==> src/rtl/_romarb_if.sv <==
// rtl/_romarb_if.sv - requester, ROM and arbiter signal bundle for _romarb
interface _romarb_if #(
    parameter int WIDTH  = 4,
    parameter int HEIGHT = 8
);
    logic              req0;
    logic [HEIGHT-1:0] a0;
    logic              req1;
    logic [HEIGHT-1:0] a1;
    logic              ack0;
    logic              ack1;
    logic [WIDTH-1:0]  q;
    logic              busy;
    logic [HEIGHT-1:0] rom_a;
    logic              rom_cs_;
    logic [WIDTH-1:0]  rom_q;

    // master is the environment: both requesters plus the ROM data return
    modport master (
        output req0, a0, req1, a1, rom_q,
        input  ack0, ack1, q, busy, rom_a, rom_cs_
    );

    modport slave (
        input  req0, a0, req1, a1, rom_q,
        output ack0, ack1, q, busy, rom_a, rom_cs_
    );
endinterface

==> src/rtl/_romarb.sv <==
// rtl/_romarb.sv - two-port round-robin arbiter and wait-state sequencer for one shared ROM
module _romarb #(
    parameter int WIDTH  = 4,
    parameter int HEIGHT = 8,
    parameter int WAIT   = 1
) (
    input  logic      clk,
    input  logic      rst,
    _romarb_if.slave  bus
);
    localparam logic [3:0] WAIT_CNT = 4'(WAIT);

    typedef enum logic [1:0] {
        IDLE,
        ACCESS,
        DONE
    } state_t;

    state_t            state;
    logic              last;
    logic [3:0]        cnt;
    logic [HEIGHT-1:0] rom_a_r;
    logic [WIDTH-1:0]  q_r;
    logic              rom_cs_r;
    logic              ack0_r;
    logic              ack1_r;
    logic              busy_r;

    // On a tie the port that was not served last wins
    logic sel;
    assign sel = (bus.req0 && bus.req1) ? ~last : bus.req1;

    always_ff @(posedge clk) begin
        if (rst) begin
            state    <= IDLE;
            last     <= 1'b1;
            cnt      <= 4'd0;
            rom_a_r  <= '0;
            q_r      <= '0;
            rom_cs_r <= 1'b1;
            ack0_r   <= 1'b0;
            ack1_r   <= 1'b0;
            busy_r   <= 1'b0;
        end else begin
            case (state)
                IDLE: begin
                    if (bus.req0 || bus.req1) begin
                        rom_a_r  <= sel ? bus.a1 : bus.a0;
                        last     <= sel;
                        cnt      <= WAIT_CNT;
                        rom_cs_r <= 1'b0;
                        busy_r   <= 1'b1;
                        state    <= ACCESS;
                    end
                end
                ACCESS: begin
                    if (cnt == 4'd0) begin
                        q_r      <= bus.rom_q;
                        ack0_r   <= ~last;
                        ack1_r   <= last;
                        rom_cs_r <= 1'b1;
                        state    <= DONE;
                    end else begin
                        cnt <= cnt - 4'd1;
                    end
                end
                DONE: begin
                    ack0_r <= 1'b0;
                    ack1_r <= 1'b0;
                    busy_r <= 1'b0;
                    state  <= IDLE;
                end
                default: begin
                    rom_cs_r <= 1'b1;
                    ack0_r   <= 1'b0;
                    ack1_r   <= 1'b0;
                    busy_r   <= 1'b0;
                    state    <= IDLE;
                end
            endcase
        end
    end

    assign bus.rom_a   = rom_a_r;
    assign bus.rom_cs_ = rom_cs_r;
    assign bus.q       = q_r;
    assign bus.ack0    = ack0_r;
    assign bus.ack1    = ack1_r;
    assign bus.busy    = busy_r;
endmodule

==> src/flat_wrapper.sv <==
// flat-port wrapper written by rule: the top's interface ports become plain ports
module _romarb_flat 
#(
    parameter int WIDTH  = 4,
    parameter int HEIGHT = 8,
    parameter int WAIT   = 1
)
  (clk, rst, bus_req0, bus_a0, bus_req1, bus_a1, bus_rom_q, bus_ack0, bus_ack1, bus_q, bus_busy, bus_rom_a, bus_rom_cs_);
  _romarb_if #(.WIDTH(WIDTH), .HEIGHT(HEIGHT)) bus_i ();
  input  logic clk;
  input  logic rst;
  input wire logic [$bits(bus_i.req0)-1:0] bus_req0;
  input wire logic [$bits(bus_i.a0)-1:0] bus_a0;
  input wire logic [$bits(bus_i.req1)-1:0] bus_req1;
  input wire logic [$bits(bus_i.a1)-1:0] bus_a1;
  input wire logic [$bits(bus_i.rom_q)-1:0] bus_rom_q;
  output wire logic [$bits(bus_i.ack0)-1:0] bus_ack0;
  output wire logic [$bits(bus_i.ack1)-1:0] bus_ack1;
  output wire logic [$bits(bus_i.q)-1:0] bus_q;
  output wire logic [$bits(bus_i.busy)-1:0] bus_busy;
  output wire logic [$bits(bus_i.rom_a)-1:0] bus_rom_a;
  output wire logic [$bits(bus_i.rom_cs_)-1:0] bus_rom_cs_;
  assign bus_i.req0 = bus_req0;
  assign bus_i.a0 = bus_a0;
  assign bus_i.req1 = bus_req1;
  assign bus_i.a1 = bus_a1;
  assign bus_i.rom_q = bus_rom_q;
  assign bus_ack0 = bus_i.ack0;
  assign bus_ack1 = bus_i.ack1;
  assign bus_q = bus_i.q;
  assign bus_busy = bus_i.busy;
  assign bus_rom_a = bus_i.rom_a;
  assign bus_rom_cs_ = bus_i.rom_cs_;
  _romarb #(.WIDTH(WIDTH), .HEIGHT(HEIGHT), .WAIT(WAIT)) u_core (.clk(clk), .rst(rst), .bus(bus_i));
endmodule
==> config.mk <==
export PLATFORM = asap7
export DESIGN_NAME = _romarb_flat
export DESIGN_NICKNAME = d
export VERILOG_FILES = /design/src/rtl/_romarb_if.sv /design/src/rtl/_romarb.sv /design/src/flat_wrapper.sv
export SDC_FILE = /design/constraint.sdc
export NUM_CORES = 1
export LEC_CHECK = 0
export ABC_AREA = 1
export ABC_CLOCK_PERIOD_IN_PS = 200
export BUFFER_PORTS_ARGS = -buffer_cell BUFx2_ASAP7_75t_R
export CAP_MARGIN = 25
export CORE_ASPECT_RATIO = 1.5
export CORE_MARGIN = 1.5
export CORE_UTILIZATION = 43
export CORNER = BC
export CTS_BUF_LIST = BUFx4_ASAP7_75t_R
export CTS_CLUSTER_SIZE = 28
export DETAILED_ROUTE_END_ITERATION = 12
export GPL_TIMING_DRIVEN = 1
export PLACE_DENSITY = 0.68
export SLEW_MARGIN = 30
export SYNTH_ARGS = -nofsm -noshare
export SYNTH_HDL_FRONTEND = slang
export SYNTH_SLANG_ARGS = --single-unit
==> constraint.sdc <==
# times in ps, capacitances in fF
create_clock -name clk -period 200 [get_ports clk]
set_input_delay 0 -clock clk [delete_from_list [all_inputs] [get_ports clk]]
set_output_delay 0 -clock clk [all_outputs]
set_load 10 [all_outputs]
# After elaboration in Yosys (flattened, before gate mapping)
# Cells that the tools add are included.
totals:
  register_bits: 23
  in_bits: 24
  wordCells: 48
op_classes:
  addsub: 1
  eq_ne: 5
  mux: 17
  bitwise: 4
  n_reduce_logical: 12
op_table:
  columns: ["cell", "count"]
  rows:
  - ["$reduce_and 2->1", 5]
  - ["$mux 4", 2]
  - ["$mux 8", 1]
  - ["$pmux 4 s2", 1]
  - ["$mux 1", 6]
  - ["$pmux 1 s2", 3]
  - ["$reduce_and 3->1", 2]
  - ["$logic_not 4->1", 1]
  - ["$mux 2", 2]
  - ["$ne 2x1->1 const B", 2]
  - ["$not 1->1", 4]
  - ["$pmux 2 s2", 1]
  - ["$sub 4x1->4 const B", 1]
  - ["$pmux 1 s3", 1]
  - ["$eq 2x1->1 const B", 1]
  - ["$eq 2x2->1 const B", 1]
  - ["$logic_not 2->1", 1]
  - ["$ne 2x2->1 const B", 1]
  - ["$reduce_bool 2->1", 1]
  - ["$logic_and 1x1->1", 1]
  - ["$logic_or 1x1->1", 1]

# Depth between registers and ports, before layout
# Gate-level depths: netlist (run 1).
depth:
  depth_word: 3
  ltp_mapped: 7
  ltp_nobuf: 6

# Least setup slack after synthesis (run 1)
# No wires, ideal clock.
synth_path:
  path_kind: "register -> register"
  start: "reg u_core.cnt[2]"
  end: "reg u_core.ack0_r, in the netlist u_core.bus.ack0"
  arrival_ps: 130.2
  t_required_ps: 184.6
  setup_slack_ps: 54.4
  path_stages_with_launch: 7
  n_path_buf: 1
  cell_sequence: "DFFHQNx1 > NAND2x2 > NOR2x2 > NAND2x2 > BUFx6f > NOR2x1 > NOR2x2"
synth_via:
  elab_chain_len: 3
synth_lines:
  columns: ["element", "line_no", "source"]
  rows:
  - ["start: declaration", "_romarb.sv:21", "logic [3:0] cnt;"]
  - ["start signal: assignment", "_romarb.sv:64", "cnt <= cnt - 4'd1;"]
  - ["$logic_not 4->1", "_romarb.sv:57", "if (cnt == 4'd0) begin"]
  - ["$ne 2x1->1 (no line)", null, null]
  - ["$reduce_and 2->1 (no line)", null, null]
  - ["end signal: assignment", "_romarb.sv:59", "ack0_r <= ~last;"]
  - ["end: declaration", "_romarb.sv:25", "logic ack0_r;"]
# No other way between the ends.
# A chain may end at the register's enable or synchronous reset.

# Final worst setup path (run 1)
layout_path:
  start: "reg u_core.state[0]"
  end: "reg u_core.rom_a_r[2], in the netlist u_core.bus.rom_a[2]"
layout_via:
  elab_chain_len: 2
layout_lines:
  columns: ["element", "line_no", "source"]
  rows:
  - ["start: declaration", "_romarb.sv:19", "state_t state;"]
  - ["start signal: assignment", "_romarb.sv:35", "state <= IDLE;"]
  - ["start signal: assignment", "_romarb.sv:53", "state <= ACCESS;"]
  - ["start signal: assignment", "_romarb.sv:62", "state <= DONE;"]
  - ["$logic_not 2->1", "_romarb.sv:45", "case (state)"]
  - ["$reduce_and 2->1 (no line)", null, null]
  - ["end signal: assignment", "_romarb.sv:48", "rom_a_r <= sel ? bus.a1 : bus.a0;"]
  - ["end: declaration", "_romarb.sv:22", "logic [HEIGHT-1:0] rom_a_r;"]
# No other way between the ends.

==> flow_summary.ini, run 1 <==
[cells_and_area]
seqCellArea_um2 = 6.71
drive_gt1_frac = 0.540
syn_to_final_growth_pct = 46.4
final_util = 0.660
fill_cells = 205
diodes = 0
nNetsFinal = 275
multiInputGateArea_um2 = 10.2

[clock_network]
cts_resized = 0
clock_latency_ps = 40
htreeDepth = 1
cts_made_buffers = 3
hold_buffers = 65
root_buffer = BUFx4
cts_setup_buffers = 0
path_clk_slew_ps = 19
cts_sinks = 23
tritoncts = done
clockBufferDepth = 2

[timing]
period_minus_slack_ps = 177
finalClockSkew_ps = 1.98
grt_setup_unrepaired = no
clock.fmax_mhz = 5640
slew_headroom = 0.739
drv_slew = 0
finalHoldViolCount = 0
setup_tns_ps = 0
tightest_slew_ps = 83.5
setup_viol = 0
post-route-period-util = 0.887

[yosys]
synth-warning-count = 1
synth_seq_cells = 23
syn_area_per_cell_um2 = 0.130
synth_top_cells_by_count = AOI21x1, DFFHQNx1, INVx1
synth_top_area_cell = DFFHQNx1
synth-async-reset-ratio = 0
yosysTopAreaCellShare = 0.352
synth.distinct_cells = 20
syn_area_um2 = 19.1
synth_fp_nets = 171
synth_area_leaders = DFFHQNx1, AOI21x1, OAI21x1
syn_inst = 147
ys_seq_area_frac = 0.352
synthFlopType = DFFHQNx1

[global_route]
grt_usage = 0.0554
grt_max_degree = 19
grt_pass1_wl_um = 674
globalRouteOverflowTotal = 0
grt_pass1_vias = 1601

[power_and_ir_drop]
pwr_density_cell_nw_per_um2 = 22500
ir_worst_vdd_mv = 8.31
p_leak_uw = 0.0154

[placed_design]
dp_hpwl_um = 293
numPortBuffers = 39
gp_congestion = 0.517

[die]
start_util = 0.451
dieArea_um2 = 94.1
die_y_um = 11.2
core_area_um2 = 42.3
die_w_um = 8.44
io_pins = 40
fp-row-count = 29

[detailed_routing]
ant_nets = 0
routed_via_density = 4.92
routed_wl_um = 403
dr.pass1.iters = 2
num_vias = 1515
drc = 0
m3_length_um = 210
m4_length_um = 48
wire_per_inst_um = 1.31
wl_m2_um = 127
drt_iter0_markers = 18

[hold_path]
whs_path_depth = 6
holdCritStartpoint = rst
hp-class = input pin to flip-flop
min_delay_worst_endpoint = u_core.bus.ack1

[job]
max_cap_violations = 0

[setup_path]
worst_ep_arrival_time_ps = 211
start_kind = flip-flop
r2r_cells = 7
cp.required_ps = 233
crit_fanout = 11
rr_endpoint = u_core.bus.rom_a[2]
crit_path_end_kind = flip-flop
rrSetupSlack_ps = 23
criticalPathCategory = flip-flop to flip-flop
r2r-start = u_core.state[0]

[run_status]
status = complete, no violations
-- worst max-delay path: stages (launching register included) --
cell and delay, ps:
DFFHQNx1 53, NAND2x1 19, NOR2x2 24, INVx4 23
AOI21x1 10, BUFx2 15, AOI21x1 8, BUFx2 14
-- placed cells by master, fill, tap and decap left out, types with 6 or more instances in the layout --
master | netlist | final
AND2x2 | 6 | 6
AOI21x1 | 23 | 23
BUFx2 | 0 | 104
DFFHQNx1 | 23 | 23
INVx1 | 22 | 22
NAND2x1 | 14 | 14
NOR2x1 | 7 | 7
NOR2x2 | 8 | 8
OAI21x1 | 20 | 20
-- kinds of logic (layout without fill, tap and decap cells) --
kind of cell    after synthesis  count (layout)  synth area share
simple gates                 43              43             0.246
flops                        23              23             0.352
buf+inv                      33             136             0.115
compound gates               48              48             0.288
-- worst max-delay path by stage --
stage	to	slack (ps)	cells after the start	from
floorplan	u_core.bus.ack0	54	6	u_core.cnt[2]
global placement	u_core.state[0]	39	5	u_core.state[0]
detailed placement	u_core.state[0]	35	5	u_core.state[0]
CTS	u_core.bus.rom_a[6]	25	7	u_core.state[0]
global route	u_core.bus.rom_a[2]	15	7	u_core.state[0]
finish	u_core.bus.rom_a[2]	23	7	u_core.state[0]
-- sequential cells by signal, summed over array words and instances, names as in the netlist --
signal,flops
u_core.bus.q,4
u_core.state,2
u_core.bus.ack1,1
u_core.bus.rom_cs_,1
u_core.bus.busy,1
u_core.bus.ack0,1
u_core.bus.rom_a,8
u_core.cnt,4
u_core.last,1
-- stage by stage --
step	hold WS, ps	cell area, um^2	setup WS (ps)	power [uW]	instances
5_1_grt	6.91	27.9	14.9	647	308
3_5_place_dp	16.2	22.8	35.4	501	239
2_1_floorplan	4.07	19.1	54.4	469	147
3_3_place_gp	16.5	22.8	38.7	498	239
4_1_cts	5.58	27.9	25.4	629	308
6_report	6.27	27.9	22.6	628	308
-- area by class of cell --
type,instances,share of cell area
clock inverters,1,0.00209
flip-flops and latches,23,0.240
inverters,27,0.0470
repair buffers,105,0.275
clock buffers,3,0.0110
multi-input cells,91,0.364
well taps,58,0.0606
-- where the power goes --
group / internal (uW) / switching (uW) / total (uW)
Combinational: 114 / 192 / 306
Clock: 37.9 / 54.8 / 92.7
Sequential: 211 / 17.2 / 228
Total: 364 / 264 / 628
-- metal layers --
metal | global-route usage | share of wire | vias to the layer above
M4 | 0.0336 | 0.12 | 15
M7 | 0 | 0 | -
M2 | 0.0936 | 0.32 | 781
M1 | - | - | 664
M6 | 0 | 0 | 0
M3 | 0.122 | 0.52 | 55
M5 | 0.0183 | 0.042 | 0
No activity file was read; power rests on OpenSTA's default activity.
==> run 2, diff against run 1 <==
--- a/config.mk
+++ b/config.mk
@@ -13,7 +13,7 @@
 export CORE_MARGIN = 1.5
 export CORE_UTILIZATION = 43
 export CORNER = BC
-export CTS_BUF_LIST = BUFx4_ASAP7_75t_R
+export CTS_BUF_LIST = BUFx8_ASAP7_75t_R BUFx16f_ASAP7_75t_R
 export CTS_CLUSTER_SIZE = 28
 export DETAILED_ROUTE_END_ITERATION = 12
 export GPL_TIMING_DRIVEN = 1
==> run 2 against run 1 <==
Net effect: worst hold slack lost 1.0 ps; clock skew shrank 0.51 ps; critical path depth shrank 1; sequential cell count is the same; via count shrank 6.5%; non-clock buffer count shrank 22; fmax grew 8.4%; global-route usage shrank 0.51 points; largest cell class unchanged; first-iteration DRC count grew 72%; final area shrank 5.0%; die area is the same; largest power group unchanged; critical endpoint unchanged.
==> flow_summary.ini, run 2 (synthesized netlist as in run 1, its figures left out) <==
[run_status]
status = complete, no violations

[timing]
period_minus_slack_ps = 164
setup_viol = 0
slew_headroom = 0.732
setup_tns_ps = 0
finalHoldViolCount = 0
tightest_slew_ps = 85.8
clock.fmax_mhz = 6110
finalClockSkew_ps = 1.47
post-route-period-util = 0.818
grt_setup_unrepaired = no
drv_slew = 0

[die]
core_area_um2 = 42.3
fp-row-count = 29
die_w_um = 8.44
io_pins = 40
dieArea_um2 = 94.1
die_y_um = 11.2
start_util = 0.451

[power_and_ir_drop]
ir_worst_vdd_mv = 9.66
pwr_density_cell_nw_per_um2 = 24300
p_leak_uw = 0.0146

[setup_path]
crit_buf_inv = 2
criticalPathCategory = flip-flop to flip-flop
crit_path_end_kind = flip-flop
cp_top_family = flip-flops
rr_endpoint = u_core.bus.rom_a[2]
rrSetupSlack_ps = 36
path_cells = NAND2x1 > NOR2x2 > INVx4 > AOI21x1 > AOI21x1 > BUFx2
slowest_delay_ps = 51
worst_ep_arrival_time_ps = 191
start_kind = flip-flop
cpMostUsedCell = AOI21x1
cp.required_ps = 228
r2r-start = u_core.state[0]
r2r_cells = 6
crit_fanout = 11
cpMaxStageDelayCell = DFFHQNx1

[placed_design]
numPortBuffers = 39
dp.cells = 239
placement.cell_area_um2 = 22.8
gp_congestion = 0.517
dp_hpwl_um = 293

[cells_and_area]
seqCellArea_um2 = 6.71
multiInputGateArea_um2 = 10.2
final_common_cell = BUFx2
largest_reg_flops = 8
instances_no_fill = 286
fill_cells = 213
final_area_um2 = 26.5
nNetsFinal = 253
diodes = 0
drive_gt1_frac = 0.496
syn_to_final_growth_pct = 39.2
layout_common_cells = BUFx2, AOI21x1, DFFHQNx1

[detailed_routing]
ant_nets = 0
routed_via_density = 4.95
dr.pass1.iters = 3
drc = 0
num_vias = 1417
wire_per_inst_um = 1.29
routed_wl_um = 368
drt_iter0_markers = 31

[clock_network]
cts_made_buffers = 3
root_buffer = BUFx8
clock_latency_ps = 35
tritoncts = done
path_clk_slew_ps = 13
htreeDepth = 1
cts_sinks = 23
clockBufferDepth = 2

[global_route]
globalRouteOverflowTotal = 0
grt_pass1_vias = 1496
grt_max_degree = 19
grt_pass1_wl_um = 616
grt_usage = 0.0503

[job]
max_cap_violations = 0

[hold_path]
min_delay_worst_endpoint = u_core.bus.rom_a[7]
hp-class = input pin to flip-flop
holdCritStartpoint = bus_a1[7]
whs_path_depth = 5
run 2: per-layer routing:
metal	wire, um	track usage
M2	125	0.0888
M3	180	0.105
M4	48	0.0341
M5	14	0.0165
M6	0	0
M7	0	0
run 2: through the flow:
stage	utilization	setup WS, ps	power (uW)	hold slack [ps]
detailed placement	0.539	35.4	501	16.2
global route	0.627	29.8	663	5.93
finish	0.627	36.4	644	5.26
floorplan	-	54.4	469	4.07
CTS	0.627	37.5	648	4.58
global placement	0.539	38.7	498	16.5
run 2: area by class of cell:
class | count | area share
clock buffer | 3 | 0.0198
clock inverter | 1 | 0.00220
inverter | 27 | 0.0495
multi-input combinational | 91 | 0.383
sequential | 23 | 0.253
tap | 58 | 0.0638
timing repair buffer | 83 | 0.229
run 2: how the worst max path moves through the flow:
stage,cells after the start,endpoint,slack (ps),start
after floorplan,6,u_core.bus.ack0,54,u_core.cnt[2]
after detailed placement,5,u_core.state[0],35,u_core.state[0]
after global placement,5,u_core.state[0],39,u_core.state[0]
after global routing,6,u_core.bus.rom_a[2],30,u_core.state[0]
final,6,u_core.bus.rom_a[2],36,u_core.state[0]
after CTS,6,u_core.bus.rom_a[0],37,u_core.state[0]
run 2: report_power, final:
part	internal, uW	switching, uW
Combinational	101	187
Clock	69.9	56.5
Sequential	212	17.2
run 2: timing repair:
action,CTS,global route
resized for setup,0,0
setup buffers,0,0
endpoints found under the hold margin,17,0
hold buffers,43,0
run 2: worst min-delay path, stage by stage:
cell and delay, ps:
BUFx2 10, BUFx2 13, NAND2x1 9, AOI21x1 7, BUFx2 12
==> run 3, diff against run 2 <==
--- a/config.mk
+++ b/config.mk
@@ -5,8 +5,8 @@
 export SDC_FILE = /design/constraint.sdc
 export NUM_CORES = 1
 export LEC_CHECK = 0
-export ABC_AREA = 1
-export ABC_CLOCK_PERIOD_IN_PS = 200
+export ABC_AREA = 0
+export ABC_CLOCK_PERIOD_IN_PS = 153
 export BUFFER_PORTS_ARGS = -buffer_cell BUFx2_ASAP7_75t_R
 export CAP_MARGIN = 25
 export CORE_ASPECT_RATIO = 1.5
@@ -17,7 +17,7 @@
 export CTS_CLUSTER_SIZE = 28
 export DETAILED_ROUTE_END_ITERATION = 12
 export GPL_TIMING_DRIVEN = 1
-export PLACE_DENSITY = 0.68
+export PLACE_DENSITY = 0.69
 export SLEW_MARGIN = 30
 export SYNTH_ARGS = -nofsm -noshare
 export SYNTH_HDL_FRONTEND = slang
==> constraint.sdc (replaced) <==
# times in ps, capacitances in fF
create_clock -name clk -period 153 [get_ports clk]
set_input_delay 0 -clock clk [delete_from_list [all_inputs] [get_ports clk]]
set_output_delay 0 -clock clk [all_outputs]
set_load 10 [all_outputs]
==> run 3 against run 2 <==
Net effect: the run now ends with hold timing unresolved; total power increased by 11%; sequential share of layout area up 4.1 points; utilization fell by 0.16 points; non-clock buffer count decreased by 20; wire length grew 1.6%; largest power group is now sequential cells.
==> flow_summary.ini, run 3 <==
[run_status]
status = finished with violations
violations = hold timing

[detailed_routing]
wire_per_inst_um = 1.51
drc = 0
routed_wl_um = 374
drt_iter0_markers = 68
dr.pass1.iters = 2
routed_via_density = 5.55
num_vias = 1371
ant_nets = 0

[cells_and_area]
nNetsFinal = 218
final_common_cell = BUFx2
diodes = 0
largest_reg_flops = 8
instances_no_fill = 247
layout_common_cells = BUFx2, INVx1, DFFHQNx1
syn_to_final_growth_pct = 38.8
drive_gt1_frac = 0.580

[die]
die_w_um = 8.06
start_util = 0.451
dieArea_um2 = 85.3
core_area_um2 = 36.6
fp-row-count = 27
io_pins = 40
die_y_um = 10.6

[setup_path]
slowest_delay_ps = 45
crit_fanout = 4
r2r_cells = 4
criticalPathCategory = flip-flop to flip-flop
worst_ep_arrival_time_ps = 174
cp.required_ps = 179
start_kind = flip-flop
cpMaxStageDelayCell = DFFHQNx1
path_cells = AND2x2 > OR5x1 > AND5x1 > AOI211x1
crit_path_end_kind = flip-flop

[timing]
finalClockSkew_ps = 1.81
slew_headroom = 0.702
grt_setup_unrepaired = no
period_minus_slack_ps = 148
setup_tns_ps = 0
tightest_slew_ps = 95.2
post-route-period-util = 0.969
clock.fmax_mhz = 6750
drv_slew = 0
hold_ws_ps = -0.539
finalHoldViolCount = 2
setup_viol = 0

[power_and_ir_drop]
sequentialPowerShare = 0.393
sw_frac_of_total = 0.339
p_sw_uw = 243
pwr_density_cell_nw_per_um2 = 31300
internal_power_uw = 474
p_leak_uw = 0.0140
p_comb_frac = 0.377
p_clk_frac = 0.231
ir_worst_vdd_mv = 13.6

[job]
max_cap_violations = 0

[clock_network]
tritoncts = done
clock_latency_ps = 35
htreeDepth = 1
cts_made_buffers = 3
cts_sinks = 23
cts_setup_buffers = 0
clockBufferDepth = 2
path_clk_slew_ps = 13
root_buffer = BUFx8

[yosys]
ys_seq_area_frac = 0.406
synth_top_cells_by_count = INVx1, DFFHQNx1, OA21x2
synthXorXnorAreaFrac = 0
synth_area_leaders = DFFHQNx1, OA21x2, OA211x2
synth_comb_area_leader = compound AO/OA/AOI/OAI gates
synthFlopType = DFFHQNx1
synth.distinct_cells = 24
synth-warning-count = 1
synth_top_area_cell = DFFHQNx1
synth-adder-area-share = 0
syn_area_per_cell_um2 = 0.126
yosysTopAreaCellShare = 0.406
yosysMostFrequentCell = INVx1
synth-async-reset-ratio = 0
syn_area_um2 = 16.5
syn_inst = 131
synth_fp_nets = 155
synth_compound_area_frac = 0.325
yosys.area_share.simple = 0.170
synth_seq_cells = 23

[placed_design]
numPortBuffers = 39
gp_congestion = 0.490
dp_hpwl_um = 294
dp.cells = 225

[global_route]
grt_pass1_vias = 1436
grt_max_degree = 20
globalRouteOverflowTotal = 0
grt_pass1_wl_um = 612
grt_usage = 0.0531

[hold_path]
hp-class = input pin to flip-flop
whs_path_depth = 4
-- run 3: changes by cell type after synthesis, sizes merged, moves of 2 or more --
cell	delta
AND3	+8
NOR2	-14
AO21	+8
AOI21	-23
NAND2	-12
INV	-2
OA211	+12
OA21	+18
OAI21	-18
OR3	+3
AOI211	+2
NAND3	-2
-- run 3: cell type report --
cell class | count | area, um^2
multi-input combinational | 78 | 8.16
fill | 235 | 13.7
clock buffer | 3 | 0.525
timing repair buffer | 63 | 4.74
tap | 54 | 1.57
clock inverter | 1 | 0.0583
sequential | 23 | 6.72
inverter | 25 | 1.12
-- run 3: worst max-delay path, delay by kind of cell, from the launching register on --
family / cells / cell delay [ps]
AO/OA/AOI/OAI: 1 / 10
AND/OR/NAND/NOR: 3 / 83
flip-flops: 1 / 45
-- run 3: per-stage QoR --
step                 util  instance area, um^2  hold slack [ps]  setup WS, ps  total power (uW)
detailed placement  0.573                 21.0             14.4          1.91               549
global route        0.626                 22.9             1.53          1.66               734
finish              0.626                 22.9           -0.539          4.77               717
floorplan               -                 16.5            -4.74          2.75               496
CTS                 0.625                 22.9           0.0375          4.38               720
global placement    0.573                 21.0             13.9          3.94               547
-- run 3: path summary, 6_finish.rpt --
kind                               startpoint             to  slack [ps]
worst min register to register  u_core.cnt[3]  u_core.cnt[3]          40
worst min-delay path                      rst  u_core.cnt[3]        -0.5
worst max register to register  u_core.cnt[2]  u_core.cnt[1]           5
worst max-delay path            u_core.cnt[2]  u_core.cnt[1]           5
-- run 3: cell families (layout without fill, tap and decap cells) --
group,count (synthesis),in the layout
compound gates,49,49
buf+inv,30,92
flops,23,23
simple gates,29,29
-- run 3: power groups by stage --
| stage | combinational, uW | clock (uW) | sequential (uW) |
|---|---|---|---|
| 2_1_floorplan | 212 | 0 | 284 |
| 3_3_place_gp | 258 | 0 | 288 |
| 3_5_place_dp | 261 | 0 | 288 |
| 4_1_cts | 271 | 167 | 282 |
| 5_1_grt | 279 | 172 | 284 |
| 6_report | 270 | 165 | 282 |
-- run 3: timing repair --
| action | 4_1_cts | 5_1_grt |
|---|---|---|
| gates resized for setup | 0 | 1 |
| hold buffers | 18 | 0 |
| setup endpoints to repair | 0 | 1 |
| endpoints found under the hold margin | 16 | 0 |
-- run 3: metal layers --
layer  vias to the layer above  share of wire  track usage  wire (um)
M1                         572              -            -          -
M2                         706           0.35       0.0989        130
M3                          67           0.52        0.114        193
M4                          26          0.061       0.0178         23
M5                           0          0.067       0.0261         25
M6                           0              0            0          0
M7                           -              0            0          0
